--- config.mk ---
export PLATFORM = ihp-sg13g2
export DESIGN_NAME = neighbor_table_update
export DESIGN_NICKNAME = d
export VERILOG_FILES = /design/src/rtl/neighbor_table_update.sv
export SDC_FILE = /design/constraint.sdc
export NUM_CORES = 1
export LEC_CHECK = 0
export BUFFER_PORTS_ARGS = -buffer_cell sg13g2_buf_1
export CAP_MARGIN = 20
export CORE_MARGIN = 20
export CORE_UTILIZATION = 40
export DETAILED_ROUTE_END_ITERATION = 10
export GPL_TIMING_DRIVEN = 0
export PLACE_DENSITY_LB_ADDON = 0.08
export SKIP_LAST_GASP = 1
export SYNTH_ARGS = -nofsm -noshare
export SYNTH_HDL_FRONTEND = slang
export SYNTH_SLANG_ARGS = --single-unit
--- constraint.sdc ---
create_clock -name clock -period 3.46 [get_ports clock]
set_clock_uncertainty 0.1 [all_clocks]
set_input_delay 0 -clock clock [delete_from_list [all_inputs] [get_ports clock]]
set_output_delay 0 -clock clock [all_outputs]
set_load 0.02 [all_outputs]
--- src/rtl/neighbor_table_update.sv ---
// Writer side of the neighbor / known-sink tables: dedups each beacon against the
// stored IDs, appends when new, and commits the count word last.
module neighbor_table_update #(
  parameter int MAX_NEIGHBORS = 64,
  parameter int MAX_SINKS     = 32
) (
  input  logic        clock,
  input  logic        nrst,
  input  logic        beacon_valid,
  output logic        beacon_ready,
  input  logic [15:0] beacon_neighbor_id,
  input  logic [15:0] beacon_cluster_id,
  input  logic        beacon_is_sink,
  input  logic [15:0] data_in,
  output logic [15:0] address,
  output logic        wr_en,
  output logic [15:0] data_out,
  output logic        done,
  output logic        overflow
);

  localparam logic [15:0] SINK_BASE = 16'h0008;
  localparam logic [15:0] NBR_BASE  = 16'h0048;
  localparam logic [15:0] CID_BASE  = 16'h00C8;
  localparam logic [15:0] SCNT_ADDR = 16'h0688;
  localparam logic [15:0] NCNT_ADDR = 16'h068A;
  localparam logic [15:0] NMAX      = 16'(MAX_NEIGHBORS);
  localparam logic [15:0] SMAX      = 16'(MAX_SINKS);

  typedef enum logic [3:0] {
    IDLE, RD_NCNT, N_SCAN, N_END, N_WCID, N_WCNT,
    S_START, RD_SCNT, S_SCAN, S_END, S_WCNT, DONE
  } state_t;

  state_t      state_q;
  logic [15:0] id_q, cid_q, cnt_q, k_q;
  logic        sink_q, new_q, drop_q;
  logic [15:0] address_q, data_out_q;
  logic        wr_en_q, ready_q, done_q, overflow_q;

  function automatic logic [15:0] waddr(input logic [15:0] base, input logic [15:0] idx);
    return base + (idx << 1);
  endfunction

  // data_in lags address by a cycle, so every read address is issued one state
  // ahead of the state that consumes it (scan entry k+1 is fetched while k is compared).
  always_ff @(posedge clock or negedge nrst) begin
    if (!nrst) begin
      state_q    <= IDLE;
      id_q       <= '0;
      cid_q      <= '0;
      cnt_q      <= '0;
      k_q        <= '0;
      sink_q     <= 1'b0;
      new_q      <= 1'b0;
      drop_q     <= 1'b0;
      address_q  <= NCNT_ADDR;
      data_out_q <= '0;
      wr_en_q    <= 1'b0;
      ready_q    <= 1'b1;
      done_q     <= 1'b0;
      overflow_q <= 1'b0;
    end else begin
      case (state_q)
        IDLE: if (beacon_valid && ready_q) begin
          id_q      <= beacon_neighbor_id;
          cid_q     <= beacon_cluster_id;
          sink_q    <= beacon_is_sink;
          ready_q   <= 1'b0;
          address_q <= NBR_BASE;
          state_q   <= RD_NCNT;
        end
        RD_NCNT: begin
          cnt_q <= data_in;
          k_q   <= '0;
          if (data_in == 16'd0) begin
            wr_en_q    <= (NMAX != 16'd0);
            address_q  <= NBR_BASE;
            data_out_q <= id_q;
            state_q    <= N_END;
          end else begin
            address_q <= waddr(NBR_BASE, 16'd1);
            state_q   <= N_SCAN;
          end
        end
        N_SCAN: begin
          if (data_in == id_q) begin
            new_q      <= 1'b0;
            wr_en_q    <= 1'b1;
            address_q  <= waddr(CID_BASE, k_q);
            data_out_q <= cid_q;
            state_q    <= N_WCID;
          end else if (k_q + 16'd1 == cnt_q) begin
            wr_en_q    <= (cnt_q != NMAX);
            address_q  <= waddr(NBR_BASE, cnt_q);
            data_out_q <= id_q;
            state_q    <= N_END;
          end else begin
            k_q       <= k_q + 16'd1;
            address_q <= waddr(NBR_BASE, k_q + 16'd2);
          end
        end
        N_END: begin
          if (cnt_q == NMAX) begin
            drop_q    <= 1'b1;
            wr_en_q   <= 1'b0;
            address_q <= SCNT_ADDR;
            state_q   <= S_START;
          end else begin
            new_q      <= 1'b1;
            wr_en_q    <= 1'b1;
            address_q  <= waddr(CID_BASE, cnt_q);
            data_out_q <= cid_q;
            state_q    <= N_WCID;
          end
        end
        N_WCID: begin
          if (new_q) begin
            wr_en_q    <= 1'b1;
            address_q  <= NCNT_ADDR;
            data_out_q <= cnt_q + 16'd1;
            state_q    <= N_WCNT;
          end else begin
            wr_en_q   <= 1'b0;
            address_q <= SCNT_ADDR;
            state_q   <= S_START;
          end
        end
        N_WCNT: begin
          wr_en_q   <= 1'b0;
          address_q <= SCNT_ADDR;
          state_q   <= S_START;
        end
        S_START: begin
          if (!sink_q) begin
            done_q     <= 1'b1;
            overflow_q <= drop_q;
            state_q    <= DONE;
          end else begin
            address_q <= SINK_BASE;
            state_q   <= RD_SCNT;
          end
        end
        RD_SCNT: begin
          cnt_q <= data_in;
          k_q   <= '0;
          if (data_in == 16'd0) begin
            wr_en_q    <= (SMAX != 16'd0);
            address_q  <= SINK_BASE;
            data_out_q <= id_q;
            state_q    <= S_END;
          end else begin
            address_q <= waddr(SINK_BASE, 16'd1);
            state_q   <= S_SCAN;
          end
        end
        S_SCAN: begin
          if (data_in == id_q) begin
            done_q     <= 1'b1;
            overflow_q <= drop_q;
            state_q    <= DONE;
          end else if (k_q + 16'd1 == cnt_q) begin
            wr_en_q    <= (cnt_q != SMAX);
            address_q  <= waddr(SINK_BASE, cnt_q);
            data_out_q <= id_q;
            state_q    <= S_END;
          end else begin
            k_q       <= k_q + 16'd1;
            address_q <= waddr(SINK_BASE, k_q + 16'd2);
          end
        end
        S_END: begin
          if (cnt_q == SMAX) begin
            drop_q     <= 1'b1;
            wr_en_q    <= 1'b0;
            done_q     <= 1'b1;
            overflow_q <= 1'b1;
            state_q    <= DONE;
          end else begin
            wr_en_q    <= 1'b1;
            address_q  <= SCNT_ADDR;
            data_out_q <= cnt_q + 16'd1;
            state_q    <= S_WCNT;
          end
        end
        S_WCNT: begin
          wr_en_q    <= 1'b0;
          done_q     <= 1'b1;
          overflow_q <= drop_q;
          state_q    <= DONE;
        end
        DONE: begin
          done_q     <= 1'b0;
          overflow_q <= 1'b0;
          drop_q     <= 1'b0;
          wr_en_q    <= 1'b0;
          ready_q    <= 1'b1;
          address_q  <= NCNT_ADDR;
          state_q    <= IDLE;
        end
        default: begin
          wr_en_q   <= 1'b0;
          ready_q   <= 1'b1;
          address_q <= NCNT_ADDR;
          state_q   <= IDLE;
        end
      endcase
    end
  end

  assign beacon_ready = ready_q;
  assign address      = address_q;
  assign wr_en        = wr_en_q;
  assign data_out     = data_out_q;
  assign done         = done_q;
  assign overflow     = overflow_q;

endmodule

## Word-level counts from Yosys, hierarchy flattened

Index checks and enable logic that the tools add are counted.

- Input port bits: 52
- RAM bits: 0
- Memories: 0
- Memory bits (read-only): 0
- Output and inout bits: 36
- Bits in latches: 0
- Register bits after elaboration: 107

- Muxes and demuxes: 58
- Multiply operators: 0
- $add $sub $neg: 9
- Shift-type cells: 0
- Div/mod/pow operators: 0
- Reduce and logical (&&, ||, !) cells: 22
- Bitwise logic cells: 3
- Magnitude comparators: 0
- Equal/unequal tests: 34

Operators with widths:

| operator | count |
|---|---|
| 2-to-1 mux 16 bit | 17 |
| one-hot mux 16 bit (11 select lines) | 1 |
| one-hot mux 16 bit (6 select lines) | 1 |
| one-hot mux 4 bit (11 select lines) | 1 |
| adder 16 x 1 -> 16 bit (second input constant) | 2 |
| adder 4 x 16 -> 16 bit (first input constant) | 2 |
| adder 7 x 16 -> 16 bit (first input constant) | 2 |
| adder 8 x 16 -> 16 bit (first input constant) | 2 |
| equality test 16 bit | 2 |
| one-hot mux 16 bit (2 select lines) | 1 |
| inequality test 2 bit (second input constant) | 14 |
| 2-to-1 mux 4 bit | 6 |
| 2-to-1 mux 1 bit | 20 |
| equality test 16 x 6 -> 1 bit (second input constant) | 1 |
| equality test 16 x 7 -> 1 bit (second input constant) | 1 |
| equality test 4 x 3 -> 1 bit (second input constant) | 4 |
| equality test 4 bit (second input constant) | 4 |
| logical NOT 16 bit | 1 |
| inequality test 16 x 6 -> 1 bit (second input constant) | 1 |
| inequality test 16 x 7 -> 1 bit (second input constant) | 1 |
| adder 15 x 2 -> 15 bit (second input constant) | 1 |
| AND reduction 3 bit | 4 |
| 2-to-1 mux 2 bit | 5 |
| one-hot mux 1 bit (5 select lines) | 2 |
| 20 further kinds | 30 |

## Logic depth before layout (Yosys ltp)

- Depth in word-level cells: 5
- Depth in mapped cells: 16

## Least setup slack after synthesis

OpenSTA, ideal clock, no wires.

- Path type: register -> register
- Start point: register k_q[3]
- End point: register address_q[9], in the netlist address[9]
- Cell stages (with the launch flop): 16
- Path slack: 1.377 ns
- Path buffers: 5
- Period minus slack after synthesis: 2.083 ns
- Setup time: 0.117 ns
- Arrival: 1.866 ns
- Path through: dfrbpq_1 > buf_16 > nand3_1 > buf_4 > nor4_2 > buf_8 > and2_1 > a21oi_2 > nor4_2 > nand2_2 > buf_4 > buf_16 > mux2_1 > xnor2_1 > a221oi_1 > a21o_1

- Word-level cells in the longest chain between the ends: 5
- Elaborated cells on any way between the ends: 11
- Classes of those cells: 5 x add/sub; 1 x eq/ne; 5 x mux

RTL lines:

| item | RTL line | RTL |
|---|---|---|
| start: declaration | 36 | `logic [15:0] id_q, cid_q, cnt_q, k_q;` |
| start signal: assignment | 99 | `k_q <= k_q + 16'd1;` |
| start signal: assignment | 168 | `k_q <= k_q + 16'd1;` |
| adder 15 x 2 -> 15 bit / adder 16 x 1 -> 16 bit (equally long branches) | -- |  |
| adder 4 x 16 -> 16 bit, or another cell as far along | 42 | `return base + (idx << 1);` |
| 2-to-1 mux 16 bit, on equally long branches | 162, 93 |  |
| 2-to-1 mux 16 bit, on equally long branches | 158, 87 |  |
| one-hot mux 16 bit (11 select lines) * | 64 | `case (state_q)` |
| end signal: assignment | 153 | `address_q <= waddr(SINK_BASE, 16'd1);` |
| end signal: assignment | 164 | `address_q <= waddr(SINK_BASE, cnt_q);` |
| end signal: assignment | 169 | `address_q <= waddr(SINK_BASE, k_q + 16'd2);` |
| end: declaration | 38 | `logic [15:0] address_q, data_out_q;` |

Mark *: on every way between the ends. The rest lies on a longest branch, timed or not. The select of a mux whose other input is x is not followed.
A chain may end at the register's enable or synchronous reset.

## Worst setup path after layout

- Start point: register k_q[3]
- End point: register address_q[12], in the netlist address[12]

The elaborated chain is that of the path after synthesis.

==> results.py <==
metrics = {
    "drt": {
        "antenna_left": 0,
        "drt_first_iter_violations": 532,
        "viasPerCell": 6.59,
        "wl_per_cell_um": 32.8,
        "drcViolationCount": 0,
        "num_vias": 7555,
        "drt-total-wl_um": 37600,
        "drt_pass1_iterations": 4,
    },
    "timing": {
        "tns_ns": 0,
        "achievable-frequency_mhz": 319,
        "finalSetupViolCount": 0,
        "period_share": 0.906,
        "max-slew-margin-rel": 0.810,
        "slew_violations": 0,
        "fin_crit_ns": 3.14,
        "fin_hold_ws_ns": 0.144,
        "drv_fanout": 1,
        "worst_pin_slew_ns": 0.477,
        "finalHoldViolations": 0,
        "rsz0062_at_grt": "false",
    },
    "finish": {
        "post-route-util": 0.492,
        "drive_gt1_frac": 0.0602,
        "antenna_cells": 0,
        "final_nets": 1195,
        "area_growth_pct": 19.6,
        "fin_area_um2": 16600,
    },
    "logic_synthesis": {
        "seq_area_frac_synth": 0.373,
        "synth_area_um2": 13900,
        "synthesis.instances": 918,
        "synth_fp_nets": 970,
        "synth_seq_cells": 106,
        "ys_warn_count": 1,
        "syn_avg_cell_area_um2": 15.2,
        "ys_types": 37,
    },
    "die": {
        "tap_cells": 0,
        "die_x_um": 226,
        "floorplan.initialDensity": 0.412,
        "ios": 88,
        "die_h_um": 226,
        "fp-row-count": 48,
        "die-area_um2": 51300,
        "core-area_um2": 33800,
    },
    "power": {
        "power.total_uw": 6030,
        "power.density_nw_per_um2": 362,
        "p_leak_uw": 1.16,
        "peakVddDrop_v": 0.00591,
    },
    "clocking": {
        "clock_sinks": 106,
        "cts_made_buffers": 17,
        "cts_max_path_buffers": 2,
        "cts_tree": "done",
        "cts_resized": 0,
        "clk_latency_ns": 0.31,
        "clk_pin_slew_ns": 0.03,
        "post-cts-setup-buffers": 0,
        "cts_root_buffer": "buf_8",
        "htree_levels": 4,
    },
    "placed_design": {
        "finalWeightedCongestion": 0.544,
        "dp_hpwl_um": 30000,
        "portBuffers": 86,
        "post_dp_cell_area_um2": 15000,
    },
    "grt": {
        "track_usage": 0.0976,
        "grt_pass1_wl_um": 56200,
        "grt_max_degree": 17,
        "grt_overflow_total": 0,
        "grt_pass1_vias": 7537,
        "antenna_found_initial": 0,
    },
    "run_status": {
        "violations": "fanout limit",
        "status": "complete, but fails checks",
    },
    "hold_path": {
        "holdCritPathClass": "in2reg",
    },
    "worst_setup_path": {
        "crit_type": "reg2reg",
        "cp-end-kind": "flip-flop",
        "critPathLaunchType": "flip-flop",
        "worstPathArrival_ns": 3.21,
        "cp.required_ns": 3.53,
        "crit_fanout": 8,
    },
    "job": {
        "cap_violations": 0,
    },
}
kinds of logic after synthesis:
logic type / count (synthesis) / share of synthesized area
other: 1 / 0.000522
flip-flops: 106 / 0.373
XOR/XNOR: 97 / 0.101
AND/OR/NAND/NOR: 341 / 0.218
buffers and inverters: 121 / 0.0762
multiplexers: 67 / 0.0875
AO/OA/AOI/OAI: 185 / 0.144
worst paths after layout:
check	to	cells after the start	startpoint	slack, ns
min in group asynchronous	cnt_q[14]	3	nrst	0.24
hold reg to reg	data_out[4]	2	data_out[4]	0.18
setup / recovery	address[12]	17	k_q[3]	0.32
setup reg to reg	address[12]	17	k_q[3]	0.32
hold / removal	id_q[15]	3	beacon_neighbor_id[15]	0.14
max in group asynchronous	data_out[14]	5	nrst	2.44
synth_stat cells (all sizes together):
cell | count | share of area
mux2 | 67 | 0.088
and4 | 6 | 0.0063
nor3 | 26 | 0.019
nand4 | 22 | 0.017
or4 | 4 | 0.0042
and2 | 20 | 0.013
a21o | 22 | 0.020
xnor2 | 73 | 0.076
nand2 | 91 | 0.048
dfrbpq | 106 | 0.37
and3 | 8 | 0.0073
o21ai | 70 | 0.046
nand2b | 16 | 0.010
nor2 | 74 | 0.039
inv | 28 | 0.011
nor4 | 14 | 0.013
a221oi | 35 | 0.037
nand3 | 30 | 0.020
nand3b | 4 | 0.0037
xor2 | 24 | 0.025
or2 | 11 | 0.0072
tielo | 1 | 0.00052
buf | 93 | 0.065
a22oi | 19 | 0.015
a21oi | 39 | 0.027
nor2b | 15 | 0.0098
area by class of cell:
type,instances,area (um^2)
fillers,2028,17100
multi-input cells,690,7650
flip-flops and latches,106,5190
repair buffers,206,1950
plain buffers,93,907
clock buffers,17,749
inverters,28,152
clock inverters,6,32.7
tie cells,1,7.26
flip-flops by register name (all words and copies together), names as in the netlist, 4 cells and up:
register	flops
cid_q	16
cnt_q	16
data_out	16
id_q	16
k_q	16
address	15
state_q	4
per-stage QoR:
| step | instances | setup slack (ns) |
|---|---|---|
| after global routing | 1147 | 0.132 |
| after floorplan | 918 | 1.38 |
| final | 1147 | 0.324 |
| after CTS | 1147 | 0.330 |
| after detailed placement | 1074 | 0.335 |
| after global placement | 1004 | 0.468 |
critical path, cell delays in order, from the launching register on:
cell,delay [ns]
dfrbpq_1,0.21
buf_16,0.09
buf_1,0.17
nand3_1,0.13
buf_4,0.11
nor4_2,0.27
buf_8,0.15
buf_1,0.16
and2_1,0.13
a21oi_2,0.07
or4_1,0.26
nor3_2,0.19
buf_4,0.16
buf_1,0.21
a21oi_2,0.16
xnor2_1,0.12
a221oi_1,0.23
o21ai_1,0.09
layer usage:
| metal | vias to the layer above | track usage | wire (um) |
|---|---|---|---|
| Metal1 | 3723 | - | - |
| Metal2 | 3580 | 0.233 | 17800 |
| Metal3 | 250 | 0.163 | 17800 |
| Metal4 | 2 | 0.00240 | 2050 |
| Metal5 | - | 0 | 6 |
timing repair:
| item | in CTS | in global routing |
|---|---|---|
| hold buffers | 50 | 0 |
| endpoints found under the setup margin | 0 | 0 |
| hold endpoints to repair | 51 | 0 |
cells in the final DEF (no fill, tap or decap), types with 20 or more instances in the layout:
cell type	count
dfrbpq_1	106
a21oi_1	36
nand4_1	22
inv_1	34
buf_2	23
and2_1	20
nand3_1	30
nor2_1	73
nor3_1	23
xnor2_1	73
xor2_1	24
nand2_1	88
o21ai_1	70
a21o_1	22
buf_1	212
mux2_1	66
dlygate4sd3_1	50
a221oi_1	35
power breakdown:
| group | switching (uW) | total, uW | internal (uW) |
|---|---|---|---|
| Combinational | 1530 | 2490 | 966 |
| Clock | 394 | 1090 | 698 |
| Sequential | 162 | 2440 | 2280 |
Power figures use the tool's default switching activity.
